### src/rtl/stream_source_arbiter.sv
// rtl/stream_source_arbiter.sv - round-robin merger of FWFT source FIFOs into one framed FWFT stream
//
// Each grant emits one header word {4'hA, 1'b0, source[2:0], seq[7:0]} followed by
// 1..BURST_MAX data words popped from the granted source.
//
// Ports:
//   BUS_CLK     clock, rising edge
//   RST         synchronous active-high reset
//   SRC_ENABLE  per-source enable, looked at only when arbitrating
//   SRC_EMPTY   per-source FWFT empty flag
//   SRC_DATA    per-source head word, source i at [16*i+15:16*i]
//   SRC_READ    per-source pop strobe (combinational)
//   OUT_EMPTY   output FWFT empty flag
//   OUT_DATA    output head word
//   OUT_READ    output pop strobe, ignored while OUT_EMPTY=1
//   BUSY        high while a frame is in progress (header or data)
//   GRANT       currently or last granted source index
module stream_source_arbiter #(
    parameter int N_SRC     = 4,
    parameter int BURST_MAX = 16
) (
    input  logic                BUS_CLK,
    input  logic                RST,
    input  logic [N_SRC-1:0]    SRC_ENABLE,
    input  logic [N_SRC-1:0]    SRC_EMPTY,
    input  logic [16*N_SRC-1:0] SRC_DATA,
    output logic [N_SRC-1:0]    SRC_READ,
    output logic                OUT_EMPTY,
    output logic [15:0]         OUT_DATA,
    input  logic                OUT_READ,
    output logic                BUSY,
    output logic [2:0]          GRANT
);

    typedef enum logic [1:0] {
        IDLE   = 2'd0,
        HEADER = 2'd1,
        DATA   = 2'd2
    } state_t;

    localparam logic [2:0] LAST_SRC  = 3'(N_SRC - 1);
    localparam logic [7:0] LAST_WORD = 8'(BURST_MAX - 1);

    state_t           state, state_next;
    logic [2:0]       grant, grant_next;
    logic [7:0]       word_cnt, word_cnt_next;
    logic [7:0]       seq, seq_next;

    logic [N_SRC-1:0] req;
    logic             hi_found, lo_found;
    logic [2:0]       hi_idx, lo_idx, arb_idx;
    logic             cur_empty;
    logic [15:0]      cur_data;

    assign req = SRC_ENABLE & ~SRC_EMPTY;

    // Head of the granted source.
    always_comb begin
        cur_empty = 1'b1;
        cur_data  = 16'h0000;
        for (int i = 0; i < N_SRC; i++) begin
            if (grant == 3'(i)) begin
                cur_empty = SRC_EMPTY[i];
                cur_data  = SRC_DATA[16*i +: 16];
            end
        end
    end

    // Round-robin pick: the lowest requester above the last grant wins; if there is
    // none, wrap around and take the lowest requester overall (which may be the
    // last grant itself).
    always_comb begin
        hi_found = 1'b0;
        hi_idx   = 3'd0;
        lo_found = 1'b0;
        lo_idx   = 3'd0;
        for (int i = 0; i < N_SRC; i++) begin
            if (req[i] && !hi_found && (3'(i) > grant)) begin
                hi_found = 1'b1;
                hi_idx   = 3'(i);
            end
            if (req[i] && !lo_found) begin
                lo_found = 1'b1;
                lo_idx   = 3'(i);
            end
        end
        arb_idx = hi_found ? hi_idx : lo_idx;
    end

    always_ff @(posedge BUS_CLK) begin
        if (RST) begin
            state    <= IDLE;
            grant    <= LAST_SRC;
            word_cnt <= 8'd0;
            seq      <= 8'd0;
        end else begin
            state    <= state_next;
            grant    <= grant_next;
            word_cnt <= word_cnt_next;
            seq      <= seq_next;
        end
    end

    always_comb begin
        state_next    = state;
        grant_next    = grant;
        word_cnt_next = word_cnt;
        seq_next      = seq;
        OUT_EMPTY     = 1'b1;
        OUT_DATA      = 16'h0000;
        SRC_READ      = '0;

        case (state)
            IDLE: begin
                if (|req) begin
                    grant_next = arb_idx;
                    state_next = HEADER;
                end
            end

            HEADER: begin
                OUT_EMPTY = 1'b0;
                OUT_DATA  = {4'hA, 1'b0, grant, seq};
                if (OUT_READ) begin
                    seq_next      = seq + 8'd1;
                    word_cnt_next = 8'd0;
                    state_next    = DATA;
                end
            end

            DATA: begin
                OUT_EMPTY = cur_empty;
                OUT_DATA  = cur_data;
                // A source that runs dry ends the burst rather than being waited for.
                if (cur_empty) begin
                    state_next = IDLE;
                end else if (OUT_READ) begin
                    for (int i = 0; i < N_SRC; i++) begin
                        SRC_READ[i] = (grant == 3'(i));
                    end
                    word_cnt_next = word_cnt + 8'd1;
                    if (word_cnt == LAST_WORD) begin
                        state_next = IDLE;
                    end
                end
            end

            default: begin
                state_next = IDLE;
            end
        endcase

        // Reset wins over the state decode so no word is popped from a source in the
        // cycle the frame is being torn down.
        if (RST) begin
            OUT_EMPTY = 1'b1;
            OUT_DATA  = 16'h0000;
            SRC_READ  = '0;
        end
    end

    assign BUSY  = !RST && (state != IDLE);
    assign GRANT = RST ? LAST_SRC : grant;

endmodule

### config.mk
export PLATFORM = ihp-sg13g2
export DESIGN_NAME = stream_source_arbiter
export DESIGN_NICKNAME = d
export VERILOG_FILES = /design/src/rtl/stream_source_arbiter.sv
export SDC_FILE = /design/constraint.sdc
export NUM_CORES = 1
export LEC_CHECK = 0
export BUFFER_PORTS_ARGS = -buffer_cell sg13g2_buf_2
export CAP_MARGIN = 5
export CELL_PAD_IN_SITES_DETAIL_PLACEMENT = 0
export CELL_PAD_IN_SITES_GLOBAL_PLACEMENT = 1
export CORE_ASPECT_RATIO = 0.5
export CORE_UTILIZATION = 36
export CTS_BUF_LIST = sg13g2_buf_16
export DETAILED_ROUTE_END_ITERATION = 10
export PLACE_DENSITY = 0.84
export SYNTH_ARGS = -nofsm -noshare
export SYNTH_HDL_FRONTEND = slang
export SYNTH_SLANG_ARGS = --single-unit
### constraint.sdc
create_clock -name BUS_CLK -period 1.55 [get_ports BUS_CLK]
set_input_delay 0.155 -clock BUS_CLK [delete_from_list [all_inputs] [get_ports BUS_CLK]]
set_output_delay 0.155 -clock BUS_CLK [all_outputs]
set_load 0.005 [all_outputs]
### ihp-sg13g2_excerpts/config.mk
# From ihp-sg13g2/config.mk (excerpt)
# The design's config.mk overrides what is set with ?=.
export DONT_USE_CELLS += \
sg13g2_lgcp_1 \
sg13g2_sighold \
sg13g2_slgcp_1 \
sg13g2_dfrbp_2
export IO_PLACER_V ?= Metal2
export IO_PLACER_H ?= Metal3
export MIN_ROUTING_LAYER    ?= Metal2
export MAX_ROUTING_LAYER    ?= Metal5
### ihp-sg13g2_excerpts/tech.lef
# From ihp-sg13g2/lef/sg13g2_tech.lef (excerpt)
LAYER Metal2
  TYPE ROUTING ;
  DIRECTION VERTICAL ;
  PITCH 0.48 ;
  WIDTH 0.20 ;
END Metal2
LAYER Metal3
  TYPE ROUTING ;
  DIRECTION HORIZONTAL ;
  PITCH 0.42 ;
  WIDTH 0.20 ;
END Metal3
LAYER Metal4
  TYPE ROUTING ;
  DIRECTION VERTICAL ;
  PITCH 0.48 ;
  WIDTH 0.20 ;
END Metal4
LAYER Metal5
  TYPE ROUTING ;
  DIRECTION HORIZONTAL ;
  PITCH 0.42 ;
  WIDTH 0.20 ;
END Metal5
# From ihp-sg13g2/lef/sg13g2_stdcell.lef (excerpt)
SITE CoreSite
  CLASS CORE ;
  SIZE 0.48 BY 3.78 ;
END CoreSite
### ihp-sg13g2_excerpts/setRC.tcl
# From ihp-sg13g2/setRC.tcl (excerpt)
# Resistance in kohm and capacitance in pF, per um of wire. Final timing uses extracted values instead.
set_layer_rc -layer Metal2 -resistance 2.53519E-03 -capacitance 1.69121E-04
set_layer_rc -layer Metal3 -resistance 1.54329E-03 -capacitance 1.82832E-04
set_layer_rc -layer Metal4 -resistance 6.31424E-04 -capacitance 1.66454E-04
set_layer_rc -layer Metal5 -resistance 6.84051E-04 -capacitance 8.57431E-05
set_wire_rc -signal -resistance 2.07259E-03 -capacitance 1.73072E-04
set_wire_rc -clock -resistance 2.48603E-03 -capacitance 1.44812E-04
### ihp-sg13g2_excerpts/cells.lib
/* Parts of the Liberty data used for synthesis and timing (excerpt, values as in the source).
   Cells: for some kinds of gate, the type with the most instances after synthesis of run 1. It also
   covers part of the worst setup path after layout of run 1. Delay tables are given for some arcs
   of that path, cut to the rows and columns near its slews and loads. Of an arc's conditions, only
   those that set its delay on the path are kept. Further tables are examples, with their first few
   index points only. Everything else is left out. */
/* ihp-sg13g2/lib/sg13g2_stdcell_typ_1p20V_25C.lib */
library (sg13g2_stdcell_typ_1p20V_25C) {
  delay_model : table_lookup;
  capacitive_load_unit (1,pf);
  leakage_power_unit : "1pW";
  time_unit : "1ns";
  voltage_unit : "1V";
  nom_temperature : 25;
  nom_voltage : 1.2;
  operating_conditions (sg13g2_stdcell_typ_1p20V_25C) {
    process : 1;
    temperature : 25;
    voltage : 1.2;
  }
  lu_table_template (TIMING_DELAY_7x7ds1) {
    variable_1 : input_net_transition;
    variable_2 : total_output_net_capacitance;
  }
  power_lut_template (passive_POWER_7x1ds1) {
    variable_1 : input_transition_time;
  }
  cell (sg13g2_a22oi_1) {
    area : 10.8486;
    cell_leakage_power : 138.865;
    pin (Y) {
      direction : "output";
      function : "!((A1*A2)+(B1*B2))";
      timing () {
        related_pin : "B1";
        timing_sense : negative_unate;
        timing_type : combinational;
        when : "(A1 * !A2)";
        cell_rise (TIMING_DELAY_7x7ds1) {
          index_1 ("0.0186, 0.0966");
          index_2 ("0.001, 0.0234");
          values ( \
            "0.0570122, 0.189285", \
            "0.0875936, 0.225227" \
          );
        }
      }
    }
    pin (A1) {
      direction : "input";
      capacitance : 0.00310361;
    }
    pin (A2) {
      direction : "input";
      capacitance : 0.00309569;
    }
    pin (B1) {
      direction : "input";
      capacitance : 0.00303787;
    }
    pin (B2) {
      direction : "input";
      capacitance : 0.00301539;
    }
  }
  cell (sg13g2_buf_1) {
    area : 7.2576;
    pin (X) {
      direction : "output";
      function : "A";
      timing () {
        related_pin : "A";
        timing_sense : positive_unate;
        timing_type : combinational;
        cell_rise (TIMING_DELAY_7x7ds1) {
          index_1 ("0.174, 0.3294");
          index_2 ("0.0234, 0.039, 0.0648");
          values ( \
            "0.170779, 0.214343, 0.286279", \
            "0.202704, 0.246186, 0.317797" \
          );
        }
      }
    }
    pin (A) {
      direction : "input";
      capacitance : 0.00226339;
    }
  }
  cell (sg13g2_buf_2) {
    area : 9.072;
    pin (X) {
      direction : "output";
      function : "A";
      timing () {
        related_pin : "A";
        timing_sense : positive_unate;
        timing_type : combinational;
        cell_fall (TIMING_DELAY_7x7ds1) {
          index_1 ("0.0186, 0.0966");
          index_2 ("0.001, 0.0468, 0.078");
          values ( \
            "0.0610477, 0.122568, 0.157706", \
            "0.0973287, 0.160149, 0.195372" \
          );
        }
      }
    }
    pin (A) {
      direction : "input";
      capacitance : 0.00261926;
    }
  }
  cell (sg13g2_dfrbpq_1) {
    area : 48.9888;
    cell_leakage_power : 510.516;
    pin (Q) {
      direction : "output";
      function : "IQ";
      timing () {
        related_pin : "CLK";
        timing_sense : non_unate;
        timing_type : rising_edge;
        cell_rise (TIMING_DELAY_7x7ds1) {
          index_1 ("0.0186, 0.0966");
          index_2 ("0.0234, 0.039");
          values ( \
            "0.221556, 0.264872", \
            "0.259702, 0.303134" \
          );
        }
      }
    }
    pin (CLK) {
      direction : "input";
      capacitance : 0.00276968;
      internal_power () {
        rise_power (passive_POWER_7x1ds1) {
          index_1 ("0.0186, 0.0966");
          values ( \
            "0.0110468, 0.0106605" \
          );
        }
      }
    }
    pin (D) {
      direction : "input";
      capacitance : 0.00141962;
    }
    pin (RESET_B) {
      direction : "input";
      capacitance : 0.00508666;
    }
    ff (IQ,IQN) {
      clear : "RESET_B'";
      clocked_on : "CLK";
      next_state : "D";
    }
  }
  cell (sg13g2_mux4_1) {
    area : 38.1024;
    cell_leakage_power : 464.975;
    pin (X) {
      direction : "output";
      function : "(A0*(!S0*!S1))+(A1*(S0*!S1))+(A2*(!S0*S1))+(A3*(S0*S1))";
      timing () {
        related_pin : "S0";
        timing_sense : negative_unate;
        timing_type : combinational;
        when : "(A2 * !A3 * S1)";
        cell_fall (TIMING_DELAY_7x7ds1) {
          index_1 ("0.0966, 0.174");
          index_2 ("0.001, 0.0234, 0.039");
          values ( \
            "0.234428, 0.315231, 0.355565", \
            "0.259685, 0.3404, 0.380296" \
          );
        }
      }
    }
    pin (A0) {
      direction : "input";
      capacitance : 0.0027824;
    }
    pin (A1) {
      direction : "input";
      capacitance : 0.00275974;
    }
    pin (A2) {
      direction : "input";
      capacitance : 0.00278105;
    }
    pin (A3) {
      direction : "input";
      capacitance : 0.00284281;
    }
    pin (S0) {
      direction : "input";
      capacitance : 0.00824878;
    }
    pin (S1) {
      direction : "input";
      capacitance : 0.00501805;
    }
  }
  cell (sg13g2_nor2_1) {
    area : 7.2576;
    cell_leakage_power : 82.9235;
    pin (Y) {
      direction : "output";
      function : "!(A+B)";
      timing () {
        related_pin : "B";
        timing_sense : negative_unate;
        timing_type : combinational;
        cell_fall (TIMING_DELAY_7x7ds1) {
          index_1 ("0.0186, 0.0966");
          index_2 ("0.001, 0.0234");
          values ( \
            "0.0219387, 0.0737406", \
            "0.0431965, 0.119781" \
          );
        }
      }
    }
    pin (A) {
      direction : "input";
      capacitance : 0.00304068;
    }
    pin (B) {
      direction : "input";
      capacitance : 0.00291906;
    }
  }
}
# --- Use of the excerpt's cells after synthesis of run 1 ---
synth_cells_by_type:
  columns: ["cell", "n", "area_um2"]
  rows:
  - ["nor2_1", 28, 203.2]
  - ["dfrbpq_1", 20, 979.8]
  - ["mux4_1", 16, 609.6]
  - ["a22oi_1", 14, 151.9]
  - ["buf_1", 10, 72.6]
  - ["buf_2", 1, 9.1]
  - ["types not in the excerpt (26)", 113, 1184.8]
  - ["all cells", 202, 3211.0]

# --- Cell delays on the worst setup path of the routed design of run 1 ---
# Extracted parasitics: loads include the wires, and delays are computed at the effective capacitance, not at the whole load.
layout_launch:
  path_type: "register to output"
  launch_clk_at_ns: 0.1332
layout_arcs:
  columns: ["cell", "pins", "edges", "input_wire_delay_ns", "input_slew_ns", "output_load_pF", "arc_delay_ns"]
  rows:
  - ["dfrbpq_1", "CLK -> Q", "rise -> rise", 0.0000, 0.0212, 0.0376, 0.2620]
  - ["buf_2", "A -> X", "rise -> rise", 0.0004, 0.1576, 0.0887, 0.2427]
  - ["buf_1", "A -> X", "rise -> rise", 0.0009, 0.1865, 0.0258, 0.1798]
  - ["mux4_1", "S0 -> X", "rise -> fall", 0.0001, 0.1118, 0.0043, 0.2513]
  - ["a22oi_1", "B1 -> Y", "fall -> rise", 0.0000, 0.0420, 0.0040, 0.0843]
  - ["nor2_1", "B -> Y", "rise -> fall", 0.0000, 0.0776, 0.0043, 0.0484]
  - ["buf_2", "A -> X", "fall -> fall", 0.0000, 0.0470, 0.0084, 0.0842]
layout_path_end:
  arrival_time_ns: 1.2876
  required_time_ns: 1.3950
  path_slack_ns: 0.1074

==> results of run 1 <==
## sequential cells by signal, indices dropped and copies added, names as in the netlist
register and count:
grant 2, seq 8, state 2, word_cnt 8
## Yosys cell counts, drive strengths merged
cell type	number	area share, %
a21o	8	3.2
a21oi	9	2.7
a22oi	14	4.7
and2	6	1.7
and4	1	0.45
buf	14	4.5
dfrbpq	20	31
inv	5	0.85
mux2	5	2.8
mux4	16	19
nand2	12	2.7
nand2b	9	2.5
nand3	9	2.5
nand3b	3	1.2
nand4	3	1.0
nor2	28	6.3
nor2b	4	1.2
nor3	6	1.7
nor4	2	1.0
o21ai	10	2.8
or2	7	2.0
or4	1	0.45
tiehi	1	0.23
tielo	1	0.23
xnor2	2	0.90
xor2	6	2.7
## power breakdown
part           total (mW)  switching (mW)  internal (mW)
clock               0.637           0.168          0.469
combinational       0.376           0.159          0.217
sequential          0.730          0.0150          0.715
total                1.74           0.341           1.40
## worst max-delay path, stage by stage, from the launching register on
cell and delay, ps:
sg13g2_dfrbpq_1 260, sg13g2_buf_2 240, sg13g2_buf_1 180, sg13g2_mux4_1 250, sg13g2_a22oi_1 80, sg13g2_nor2_1 50, sg13g2_buf_2 80
## per-layer routing
layer / wire, um / share of wire (%) / up-vias
Metal1: - / - / 992
Metal2: 5040 / 62 / 814
Metal3: 3050 / 37 / 24
Metal4: 99 / 1.2 / 0
Metal5: 0 / 0 / -
## final timing paths
| path | startpoint | slack, ps | endpoint | depth (start not counted) |
|---|---|---|---|---|
| worst max register to register | grant[1] | 350 | word_cnt[4] | 6 |
| worst min register to register | seq[7] | 330 | seq[7] | 2 |
| worst max-delay path | grant[1] | 110 | OUT_DATA[9] | 6 |
| worst min-delay path | RST | 170 | state[0] | 2 |
## layout by cell type (no fill, tap or decap), types with 5 or more instances in the layout
cell and instances:
sg13g2_mux2_1 5, sg13g2_a21o_1 8, sg13g2_buf_1 17, sg13g2_buf_16 5, sg13g2_nand3_1 9, sg13g2_o21ai_1 10, sg13g2_inv_1 5, sg13g2_xor2_1 6
sg13g2_a22oi_1 14, sg13g2_nand2_1 12, sg13g2_a21oi_1 8, sg13g2_dfrbpq_1 20, sg13g2_and2_1 6, sg13g2_tiehi 20, sg13g2_buf_2 99, sg13g2_nand2b_1 9
sg13g2_mux4_1 16, sg13g2_nor2_1 28, sg13g2_nor3_1 6, sg13g2_or2_1 7
## metrics by stage
step / utilization [%] / instances
after global routing: 52.1 / 328
after CTS: 52.1 / 328
after detailed placement: 49.5 / 323
final: 52.1 / 328
after global placement: 49.5 / 323
after floorplan: - / 221
## final cells by class
class | count | area [um2] | share of cell area [%]
Tie cell | 21 | 152 | 3.42
Clock buffer | 5 | 227 | 5.09
Multi-Input combinational cell | 161 | 2050 | 45.9
Sequential cell | 20 | 980 | 22.0
Timing Repair Buffer | 116 | 1020 | 22.9
Inverter | 5 | 27.2 | 0.611
## cells by family after synthesis
| group | count (synthesis) | synth area share, % |
|---|---|---|
| buf+inv | 19 | 5.31 |
| flops | 20 | 30.5 |
| compound gates | 41 | 13.4 |
| xor+xnor | 8 | 3.62 |
| other cells | 2 | 0.452 |
| simple gates | 91 | 24.9 |
| mux | 21 | 21.8 |
==> report_table.html, run 1 <==
<table>
<tr><th>Metric</th><th>Value</th></tr>
<tr><th colspan="2">Global route</th></tr>
<tr><td>Global-route wire length before repair</td><td>12800 um</td></tr>
<tr><td>Overflow left after global routing</td><td>0</td></tr>
<tr><td>Number of antenna violations at the first check in global routing</td><td>0</td></tr>
<tr><td>Global routing Metal4 resource utilization</td><td>0%</td></tr>
<tr><td>Layer with the highest usage</td><td>Metal2</td></tr>
<tr><td>Pin count of the biggest net entering global routing</td><td>9</td></tr>
<tr><td>Total Routing Usage GR</td><td>6.45%</td></tr>
<tr><td>Number of global-route vias before repair</td><td>1942</td></tr>
<tr><td>GR Layer Usage Metal3</td><td>8.90%</td></tr>
<tr><td>Metal2 track utilization from global routing</td><td>18.0%</td></tr>
<tr><th colspan="2">STA</th></tr>
<tr><td>Relative slew slack</td><td>90.2%</td></tr>
<tr><td>Final period util</td><td>93.1%</td></tr>
<tr><td>Max-fanout violation count</td><td>0</td></tr>
<tr><td>Actual transition at the worst max-transition pin</td><td>245 ps</td></tr>
<tr><td>Min Hold Slack</td><td>172 ps</td></tr>
<tr><td>Number of max-slew violations in the final report</td><td>0</td></tr>
<tr><td>Worst Setup Slack, final</td><td>107 ps</td></tr>
<tr><td>Number of hold violations in the final report</td><td>0</td></tr>
<tr><td>RSZ-0062 raised after global routing</td><td>no</td></tr>
<tr><td>Worst clock skew on the final layout</td><td>0.551 ps</td></tr>
<tr><td>Clock period minus final worst setup slack</td><td>1440 ps</td></tr>
<tr><td>TNS Setup</td><td>0 ps</td></tr>
<tr><td>Final setup violating endpoints</td><td>0</td></tr>
<tr><td>F_max</td><td>693 MHz</td></tr>
<tr><th colspan="2">Yosys</th></tr>
<tr><td>Netlist area before placement</td><td>3210 um2</td></tr>
<tr><td>Synthesized flop and latch total</td><td>20</td></tr>
<tr><td>Count of yosys warnings during synthesis</td><td>1</td></tr>
<tr><td>Avg Cell Area, Syn</td><td>15.9 um2</td></tr>
<tr><td>Unique masters post-synth</td><td>32</td></tr>
<tr><td>Synthesized instance count</td><td>202</td></tr>
<tr><td>Share of synthesized area occupied by flip-flops and latches</td><td>30.5%</td></tr>
<tr><th colspan="2">Drt</th></tr>
<tr><td>Number of antenna-violating nets in the routed design</td><td>0</td></tr>
<tr><td>DRC errors left</td><td>0</td></tr>
<tr><td>Avg WL per Cell</td><td>24.9 um</td></tr>
<tr><td>First DRT Iteration DRCs</td><td>88</td></tr>
<tr><td>Initial DRT Pass Iterations</td><td>4</td></tr>
<tr><td>Detailed-route vias per instance</td><td>5.58</td></tr>
<tr><td>Wire length reported by the detailed router</td><td>8180 um</td></tr>
<tr><td>DR vias</td><td>1830</td></tr>
<tr><th colspan="2">Finish</th></tr>
<tr><td>Filler cell count in the final layout</td><td>513</td></tr>
<tr><td>Inserted Diodes</td><td>0</td></tr>
<tr><td>Design area</td><td>4450 um2</td></tr>
<tr><td>Synth-to-Final Area Change</td><td>38.7%</td></tr>
<tr><td>Layout cell share with drive strength beyond 1</td><td>32.6%</td></tr>
<tr><td>Number of nets in the final layout</td><td>405</td></tr>
<tr><th colspan="2">Clock network</th></tr>
<tr><td>Clock net sink count</td><td>20</td></tr>
<tr><td>Count of buffers added by post-CTS timing repair for setup</td><td>0</td></tr>
<tr><td>CTS hold repair buffers</td><td>0</td></tr>
<tr><td>TritonCTS clock tree</td><td>done</td></tr>
<tr><td>Root Buffer Master</td><td>sg13g2_buf_16</td></tr>
<tr><td>Clk slew on worst S/H paths</td><td>20 ps</td></tr>
<tr><td># resized after CTS</td><td>0</td></tr>
<tr><td>H-tree level count</td><td>2</td></tr>
<tr><td>Clock latency reported for the late side of the worst-skew pair</td><td>130 ps</td></tr>
<tr><td>Number of buffers created by CTS</td><td>5</td></tr>
<tr><td>Max clock buf depth</td><td>2</td></tr>
<tr><th colspan="2">Floorplanning</th></tr>
<tr><td>FP Rows</td><td>17</td></tr>
<tr><td>Chip width</td><td>169 um</td></tr>
<tr><td>Starting density of the core</td><td>37.6%</td></tr>
<tr><td>Top-level port count</td><td>100</td></tr>
<tr><td>Tapcell count</td><td>0</td></tr>
<tr><td>Die extent in y</td><td>102 um</td></tr>
<tr><td>Die area</td><td>17200 um2</td></tr>
<tr><td>Core region area</td><td>8540 um2</td></tr>
<tr><th colspan="2">Power</th></tr>
<tr><td>Total power draw</td><td>1.74 mW</td></tr>
<tr><td>Largest voltage drop on the vdd net</td><td>3.60 mV</td></tr>
<tr><td>Power density cells</td><td>391 nW/um2</td></tr>
<tr><td>LEAKAGE</td><td>280 nW</td></tr>
<tr><th colspan="2">Worst setup path</th></tr>
<tr><td>Type of destination of the critical path</td><td>output port</td></tr>
<tr><td>Worst Path Required</td><td>1390 ps</td></tr>
<tr><td>Endpoint arrival time on the critical path</td><td>1290 ps</td></tr>
<tr><td>Type of the worst setup path</td><td>reg2out</td></tr>
<tr><td>Startpoint Class</td><td>register</td></tr>
<tr><td>Maximum fanout along the worst path</td><td>8</td></tr>
<tr><th colspan="2">Place</th></tr>
<tr><td>Final HPWL DP</td><td>6980 um</td></tr>
<tr><td>Routability cong.</td><td>0.548</td></tr>
<tr><td>Post-placement cell area</td><td>4230 um2</td></tr>
<tr><td>DP Worst Slack</td><td>244 ps</td></tr>
<tr><td>Number of port buffers</td><td>98</td></tr>
<tr><th colspan="2">Job</th></tr>
<tr><td>Maximum Capacitance Violations</td><td>0</td></tr>
<tr><th colspan="2">Hold path</th></tr>
<tr><td>Hold Path Class</td><td>in2reg</td></tr>
<tr><th colspan="2">Run status</th></tr>
<tr><td>Outcome</td><td>finished clean</td></tr>
</table>
(Power assumes the default switching activity.)
==> inputs of run 2 (changes only) <==
==> constraint.sdc (replaced) <==
create_clock -name BUS_CLK -period 1.5 [get_ports BUS_CLK]
set_input_delay 0.15 -clock BUS_CLK [delete_from_list [all_inputs] [get_ports BUS_CLK]]
set_output_delay 0.15 -clock BUS_CLK [all_outputs]
set_load 0.005 [all_outputs]
==> run 2 against run 1 <==
Wire length increased by 1.3%. Count of clock-buffer cells in the layout unchanged. Sequential power increased by 3.3%. Clock skew about the same. Cell area increased by 0.12%. Clock power increased by 3%. Non-clock buffer count unchanged. First-iteration DRC count increased by 17%.
==> report_table.html, run 2 (synthesis results as in run 1) <==
<table>
<tr><th>Metric</th><th>Value</th></tr>
<tr><th colspan="2">Clock network</th></tr>
<tr><td>Clock net sink count</td><td>20</td></tr>
<tr><td>Max clock buf depth</td><td>2</td></tr>
<tr><td>Root Buffer Master</td><td>sg13g2_buf_16</td></tr>
<tr><td>H-tree level count</td><td>2</td></tr>
<tr><td>Count of buffers added by post-CTS timing repair for setup</td><td>0</td></tr>
<tr><td>Clock latency reported for the late side of the worst-skew pair</td><td>130 ps</td></tr>
<tr><td>Clk slew on worst S/H paths</td><td>20 ps</td></tr>
<tr><td>TritonCTS clock tree</td><td>done</td></tr>
<tr><td>Number of buffers created by CTS</td><td>5</td></tr>
<tr><th colspan="2">Drt</th></tr>
<tr><td>DRC errors left</td><td>0</td></tr>
<tr><td>Initial DRT Pass Iterations</td><td>4</td></tr>
<tr><td>Number of antenna-violating nets in the routed design</td><td>0</td></tr>
<tr><td>Avg WL per Cell</td><td>25.3 um</td></tr>
<tr><td>Detailed-route vias per instance</td><td>5.63</td></tr>
<tr><td>DR vias</td><td>1846</td></tr>
<tr><td>Wire length reported by the detailed router</td><td>8290 um</td></tr>
<tr><td>First DRT Iteration DRCs</td><td>103</td></tr>
<tr><th colspan="2">Global route</th></tr>
<tr><td>Number of antenna violations at the first check in global routing</td><td>0</td></tr>
<tr><td>Pin count of the biggest net entering global routing</td><td>9</td></tr>
<tr><td>Number of global-route vias before repair</td><td>1923</td></tr>
<tr><td>Global-route wire length before repair</td><td>13000 um</td></tr>
<tr><td>Overflow left after global routing</td><td>0</td></tr>
<tr><td>Total Routing Usage GR</td><td>6.53%</td></tr>
<tr><th colspan="2">Finish</th></tr>
<tr><td>Commonest cells after routing, fill and taps aside</td><td>sg13g2_buf_2 (98), sg13g2_nor2_1 (28), sg13g2_dfrbpq_1 (20), sg13g2_tiehi (20), sg13g2_buf_1 (17)</td></tr>
<tr><td>Largest registers in the final layout</td><td>seq: 8 flops, word_cnt: 8 flops</td></tr>
<tr><td>Number of nets in the final layout</td><td>405</td></tr>
<tr><td>Layout cell share with drive strength beyond 1</td><td>32.6%</td></tr>
<tr><td>Most common library cell in the layout ignoring fill and taps</td><td>sg13g2_buf_2</td></tr>
<tr><td>Inserted Diodes</td><td>0</td></tr>
<tr><td>Synth-to-Final Area Change</td><td>38.9%</td></tr>
<tr><th colspan="2">Worst setup path</th></tr>
<tr><td>Cell-by-cell trace of the critical path</td><td>buf_4 &gt; buf_1 &gt; mux4_1 &gt; a22oi_1 &gt; nor2_1 &gt; buf_2</td></tr>
<tr><td>Endpoint arrival time on the critical path</td><td>1250 ps</td></tr>
<tr><td>Startpoint Class</td><td>register</td></tr>
<tr><td>Type of destination of the critical path</td><td>output port</td></tr>
<tr><td>Worst Path Required</td><td>1350 ps</td></tr>
<tr><td>Combined buffer and inverter count along the critical path</td><td>3</td></tr>
<tr><td>Type of the worst setup path</td><td>reg2out</td></tr>
<tr><td>Library cell contributing the largest single delay on the critical path</td><td>sg13g2_dfrbpq_1</td></tr>
<tr><td>Crit-path leading delay family</td><td>buffers and inverters</td></tr>
<tr><td>Maximum fanout along the worst path</td><td>8</td></tr>
<tr><td>Longest individual stage delay on the worst path</td><td>260 ps</td></tr>
<tr><th colspan="2">Floorplanning</th></tr>
<tr><td>Die extent in y</td><td>102 um</td></tr>
<tr><td>Core region area</td><td>8540 um2</td></tr>
<tr><td>Tapcell count</td><td>0</td></tr>
<tr><td>Chip width</td><td>169 um</td></tr>
<tr><td>Top-level port count</td><td>100</td></tr>
<tr><td>Starting density of the core</td><td>37.6%</td></tr>
<tr><td>Die area</td><td>17200 um2</td></tr>
<tr><td>FP Rows</td><td>17</td></tr>
<tr><th colspan="2">STA</th></tr>
<tr><td>Number of max-slew violations in the final report</td><td>0</td></tr>
<tr><td>Max-fanout violation count</td><td>0</td></tr>
<tr><td>F_max</td><td>715 MHz</td></tr>
<tr><td>RSZ-0062 raised after global routing</td><td>no</td></tr>
<tr><td>Clock period minus final worst setup slack</td><td>1400 ps</td></tr>
<tr><td>TNS Setup</td><td>0 ps</td></tr>
<tr><td>Worst clock skew on the final layout</td><td>0.891 ps</td></tr>
<tr><td>Actual transition at the worst max-transition pin</td><td>252 ps</td></tr>
<tr><td>Relative slew slack</td><td>89.9%</td></tr>
<tr><td>Number of hold violations in the final report</td><td>0</td></tr>
<tr><td>Final setup violating endpoints</td><td>0</td></tr>
<tr><td>Final period util</td><td>93.2%</td></tr>
<tr><th colspan="2">Power</th></tr>
<tr><td>Reported net switching power</td><td>0.351 mW</td></tr>
<tr><td>Proportion of power drawn by the clock network</td><td>36.3%</td></tr>
<tr><td>Internal</td><td>1.45 mW</td></tr>
<tr><td>Total power draw</td><td>1.80 mW</td></tr>
<tr><td>Power density cells</td><td>404 nW/um2</td></tr>
<tr><td>Part of the power in registers</td><td>41.9%</td></tr>
<tr><td>Net switching share of the total power</td><td>19.5%</td></tr>
<tr><td>Largest voltage drop on the vdd net</td><td>3.79 mV</td></tr>
<tr><td>LEAKAGE</td><td>273 nW</td></tr>
<tr><td>Combinational fraction of design power</td><td>21.8%</td></tr>
<tr><th colspan="2">Place</th></tr>
<tr><td>Number of port buffers</td><td>98</td></tr>
<tr><td>Routability cong.</td><td>0.548</td></tr>
<tr><td>Final HPWL DP</td><td>7080 um</td></tr>
<tr><th colspan="2">Hold path</th></tr>
<tr><td>Hold Path Class</td><td>in2reg</td></tr>
<tr><th colspan="2">Job</th></tr>
<tr><td>Maximum Capacitance Violations</td><td>0</td></tr>
<tr><th colspan="2">Run status</th></tr>
<tr><td>Outcome</td><td>finished clean</td></tr>
</table>
-- run 2: final timing paths --
check,start,slack (ps),end,depth (start not counted)
max,grant[1],100,OUT_DATA[9],6
min,RST,290,word_cnt[0],3
max reg2reg,grant[1],300,word_cnt[2],6
min reg2reg,word_cnt[7],330,word_cnt[7],1
-- run 2: per-layer routing --
metal,track usage [%],wire [um]
Metal2,18.5,5150
Metal4,0,136
Metal3,8.84,3000
Metal5,0,0
-- run 2: through the flow --
stage | util [%] | setup slack [ps] | instance area, um2 | cells | hold slack (ps)
4_1_cts | 52.1 | 46.9 | 4450 | 328 | 281
6_report | 52.2 | 101 | 4460 | 328 | 292
5_1_grt | 52.2 | 9.42 | 4460 | 328 | 297
2_1_floorplan | - | 440 | 3350 | 221 | 277
3_5_place_dp | 49.5 | 213 | 4230 | 323 | 327
3_3_place_gp | 49.5 | 259 | 4230 | 323 | 317
-- run 2: cell type report --
type	instances	area [um2]
clock buffers	5	227
tie cells	21	152
repair buffers	116	1030
flip-flops and latches	20	980
inverters	5	27.2
fillers	536	4080
multi-input cells	161	2050
-- run 2: repair_timing --
action,CTS,global route
endpoints found under the setup margin,0,2
hold buffers,0,0
endpoints found under the hold margin,0,0
resized for setup,0,1
-- run 2: power by group through the flow --
stage	combinational, mW	sequential [mW]	clock [mW]
after floorplan	0.276	0.752	0
after global placement	0.384	0.759	0
after detailed placement	0.390	0.759	0
after CTS	0.391	0.755	0.666
after global routing	0.424	0.757	0.689
final	0.392	0.754	0.654
-- run 2: worst register-to-register path, stage delays in order (launching register included) --
cell	delay, ps
sg13g2_dfrbpq_1	260
sg13g2_mux2_1	210
sg13g2_mux2_1	140
sg13g2_nand3b_1	120
sg13g2_buf_1	140
sg13g2_o21ai_1	120
sg13g2_a21o_1	90
==> inputs of run 3 (changes only) <==
--- a/config.mk
+++ b/config.mk
@@ -13,6 +13,7 @@
 export CORE_UTILIZATION = 36
 export CTS_BUF_LIST = sg13g2_buf_16
 export DETAILED_ROUTE_END_ITERATION = 10
+export MAX_ROUTING_LAYER = Metal4
 export PLACE_DENSITY = 0.84
 export SYNTH_ARGS = -nofsm -noshare
 export SYNTH_HDL_FRONTEND = slang
==> run 3 against run 2 <==
Flip-flop and latch count did not move. Global-route usage rose by 2.6 points. Sequential share of layout area did not move. Clock skew barely moved. Clock power barely moved. Worst setup slack improved by 1.6 ps. Wire length rose by 0.34%. Count of clock-buffer cells in the layout did not move. Total power barely moved. Worst hold slack barely moved. Critical path type unchanged. Critical endpoint unchanged. Largest power group unchanged.
==> report_table.html, run 3 (synthesis results as in run 1) <==
<table>
<tr><th>Metric</th><th>Value</th></tr>
<tr><th colspan="2">Run status</th></tr>
<tr><td>Outcome</td><td>finished clean</td></tr>
<tr><th colspan="2">Finish</th></tr>
<tr><td>Layout cell share with drive strength beyond 1</td><td>32.6%</td></tr>
<tr><td>Most common library cell in the layout ignoring fill and taps</td><td>sg13g2_buf_2</td></tr>
<tr><td>Filler cell count in the final layout</td><td>536</td></tr>
<tr><td>Count of placed standard cells in the final layout, fillers left out</td><td>328</td></tr>
<tr><td>Commonest cells after routing, fill and taps aside</td><td>sg13g2_buf_2 (98), sg13g2_nor2_1 (28), sg13g2_dfrbpq_1 (20), sg13g2_tiehi (20), sg13g2_buf_1 (17)</td></tr>
<tr><td>Synth-to-Final Area Change</td><td>38.9%</td></tr>
<tr><td>Storage cell area</td><td>980 um2</td></tr>
<tr><td>Number of nets in the final layout</td><td>405</td></tr>
<tr><td>Largest registers in the final layout</td><td>seq: 8 flops, word_cnt: 8 flops</td></tr>
<tr><td>Multi-input gate area in the final layout</td><td>2050 um2</td></tr>
<tr><td>Design area</td><td>4460 um2</td></tr>
<tr><td>Final standard cell utilization of the core</td><td>52.2%</td></tr>
<tr><td>Inserted Diodes</td><td>0</td></tr>
<tr><th colspan="2">STA</th></tr>
<tr><td>Min Hold Slack</td><td>292 ps</td></tr>
<tr><td>TNS Setup</td><td>0 ps</td></tr>
<tr><td>Worst clock skew on the final layout</td><td>0.903 ps</td></tr>
<tr><td>RSZ-0062 raised after global routing</td><td>no</td></tr>
<tr><td>Final period util</td><td>93.1%</td></tr>
<tr><td>Clock period minus final worst setup slack</td><td>1400 ps</td></tr>
<tr><td>Final setup violating endpoints</td><td>0</td></tr>
<tr><td>Actual transition at the worst max-transition pin</td><td>258 ps</td></tr>
<tr><td>Relative slew slack</td><td>89.7%</td></tr>
<tr><td>Number of hold violations in the final report</td><td>0</td></tr>
<tr><td>Number of max-slew violations in the final report</td><td>0</td></tr>
<tr><td>Max-fanout violation count</td><td>0</td></tr>
<tr><td>F_max</td><td>716 MHz</td></tr>
<tr><td>Worst Setup Slack, final</td><td>103 ps</td></tr>
<tr><th colspan="2">Worst setup path</th></tr>
<tr><td>Startpoint Class</td><td>register</td></tr>
<tr><td>Maximum fanout along the worst path</td><td>8</td></tr>
<tr><td>Cell-by-cell trace of the critical path</td><td>buf_4 &gt; buf_1 &gt; mux4_1 &gt; a22oi_1 &gt; nor2_1 &gt; buf_2</td></tr>
<tr><td>Type of the worst setup path</td><td>reg2out</td></tr>
<tr><td>Worst Path Required</td><td>1350 ps</td></tr>
<tr><td>Library cell contributing the largest single delay on the critical path</td><td>sg13g2_dfrbpq_1</td></tr>
<tr><td>Longest individual stage delay on the worst path</td><td>260 ps</td></tr>
<tr><td>Endpoint arrival time on the critical path</td><td>1250 ps</td></tr>
<tr><td>Type of destination of the critical path</td><td>output port</td></tr>
<tr><th colspan="2">Place</th></tr>
<tr><td>Instance count after placement with tap cells included</td><td>323</td></tr>
<tr><td>Post-placement cell area</td><td>4230 um2</td></tr>
<tr><td>Final HPWL DP</td><td>7080 um</td></tr>
<tr><td>Routability cong.</td><td>0.683</td></tr>
<tr><td>DP Worst Slack</td><td>213 ps</td></tr>
<tr><td>Number of port buffers</td><td>98</td></tr>
<tr><th colspan="2">Global route</th></tr>
<tr><td>Global-route wire length before repair</td><td>13000 um</td></tr>
<tr><td>Number of antenna violations at the first check in global routing</td><td>0</td></tr>
<tr><td>Pin count of the biggest net entering global routing</td><td>9</td></tr>
<tr><td>Overflow left after global routing</td><td>0</td></tr>
<tr><td>Number of global-route vias before repair</td><td>1937</td></tr>
<tr><td>Total Routing Usage GR</td><td>9.09%</td></tr>
<tr><th colspan="2">Power</th></tr>
<tr><td>Reported net switching power</td><td>0.351 mW</td></tr>
<tr><td>Part of the power in registers</td><td>41.9%</td></tr>
<tr><td>Total power draw</td><td>1.80 mW</td></tr>
<tr><td>Proportion of power drawn by the clock network</td><td>36.3%</td></tr>
<tr><td>Largest voltage drop on the vdd net</td><td>3.80 mV</td></tr>
<tr><td>LEAKAGE</td><td>273 nW</td></tr>
<tr><td>Net switching share of the total power</td><td>19.5%</td></tr>
<tr><td>Combinational fraction of design power</td><td>21.8%</td></tr>
<tr><td>Internal</td><td>1.45 mW</td></tr>
<tr><td>Power density cells</td><td>404 nW/um2</td></tr>
<tr><th colspan="2">Drt</th></tr>
<tr><td>Amount of wire on Metal3 after detailed routing</td><td>3020 um</td></tr>
<tr><td>Routed length on Metal4</td><td>169 um</td></tr>
<tr><td>Wl on Metal2</td><td>5130 um</td></tr>
<tr><td>DRC errors left</td><td>0</td></tr>
<tr><td>Initial DRT Pass Iterations</td><td>4</td></tr>
<tr><td>Wire length reported by the detailed router</td><td>8310 um</td></tr>
<tr><td>Avg WL per Cell</td><td>25.3 um</td></tr>
<tr><td>DR vias</td><td>1846</td></tr>
<tr><td>First DRT Iteration DRCs</td><td>100</td></tr>
<tr><td>Number of antenna-violating nets in the routed design</td><td>0</td></tr>
<tr><td>Detailed-route vias per instance</td><td>5.63</td></tr>
<tr><th colspan="2">Clock network</th></tr>
<tr><td>Number of buffers created by CTS</td><td>5</td></tr>
<tr><td>Count of buffers added by post-CTS timing repair for setup</td><td>0</td></tr>
<tr><td>TritonCTS clock tree</td><td>done</td></tr>
<tr><td>Clk slew on worst S/H paths</td><td>20 ps</td></tr>
<tr><td>Clock net sink count</td><td>20</td></tr>
<tr><td>Max clock buf depth</td><td>2</td></tr>
<tr><td>Clock latency reported for the late side of the worst-skew pair</td><td>130 ps</td></tr>
<tr><td>Root Buffer Master</td><td>sg13g2_buf_16</td></tr>
<tr><td>H-tree level count</td><td>2</td></tr>
<tr><th colspan="2">Floorplanning</th></tr>
<tr><td>Die area</td><td>17200 um2</td></tr>
<tr><td>Starting density of the core</td><td>37.6%</td></tr>
<tr><td>Chip width</td><td>169 um</td></tr>
<tr><td>Tapcell count</td><td>0</td></tr>
<tr><td>Core region area</td><td>8540 um2</td></tr>
<tr><td>Die extent in y</td><td>102 um</td></tr>
<tr><td>FP Rows</td><td>17</td></tr>
<tr><td>Top-level port count</td><td>100</td></tr>
<tr><th colspan="2">Hold path</th></tr>
<tr><td>Hold Path Class</td><td>in2reg</td></tr>
<tr><th colspan="2">Job</th></tr>
<tr><td>Maximum Capacitance Violations</td><td>0</td></tr>
</table>
[run 3: cell counts in the layout (fill, tap and decap cells not counted)]
Identical to the previous run, type by type.
[run 3: final timing paths]
check,end,cells past startpoint,startpoint,slack (ps)
min,word_cnt[0],3,RST,290
min reg2reg,word_cnt[3],1,word_cnt[3],330
max,OUT_DATA[9],6,grant[1],100
max reg2reg,word_cnt[6],6,grant[1],290
[run 3: routing by layer]
layer / track usage, % / vias to the layer above / share of wire [%]
Metal2: 18.5 / 811 / 62
Metal1: - / 996 / -
Metal3: 8.84 / 39 / 36
Metal4: 0 / 0 / 2.0
Metal5: - / - / 0
[run 3: layout make-up]
class                      count  area share, %
multi-input combinational    161           45.9
timing repair buffer         116           23.0
sequential                    20           22.0
clock buffer                   5           5.09
tie                           21           3.42
inverter                       5          0.610
[run 3: worst max-delay path: cells and delay by family, from the launching register on]
family                 cells  cell delay [ps]
buffers and inverters      3              450
and+or+nand+nor            1               50
muxes                      1              260
DFF                        1              260
AOI/OAI and AO/OA          1               90
[run 3: power by group through the flow]
stage	Combinational, mW	Clock, mW	Sequential, mW
2_1_floorplan	0.276	0	0.752
3_3_place_gp	0.384	0	0.759
3_5_place_dp	0.390	0	0.759
4_1_cts	0.391	0.666	0.755
5_1_grt	0.424	0.689	0.757
6_report	0.393	0.653	0.754
[run 3: timing repair]
action	4_1_cts	5_1_grt
resized for setup	0	1
endpoints found under the hold margin	0	0
endpoints found under the setup margin	0	1
hold buffers	0	0
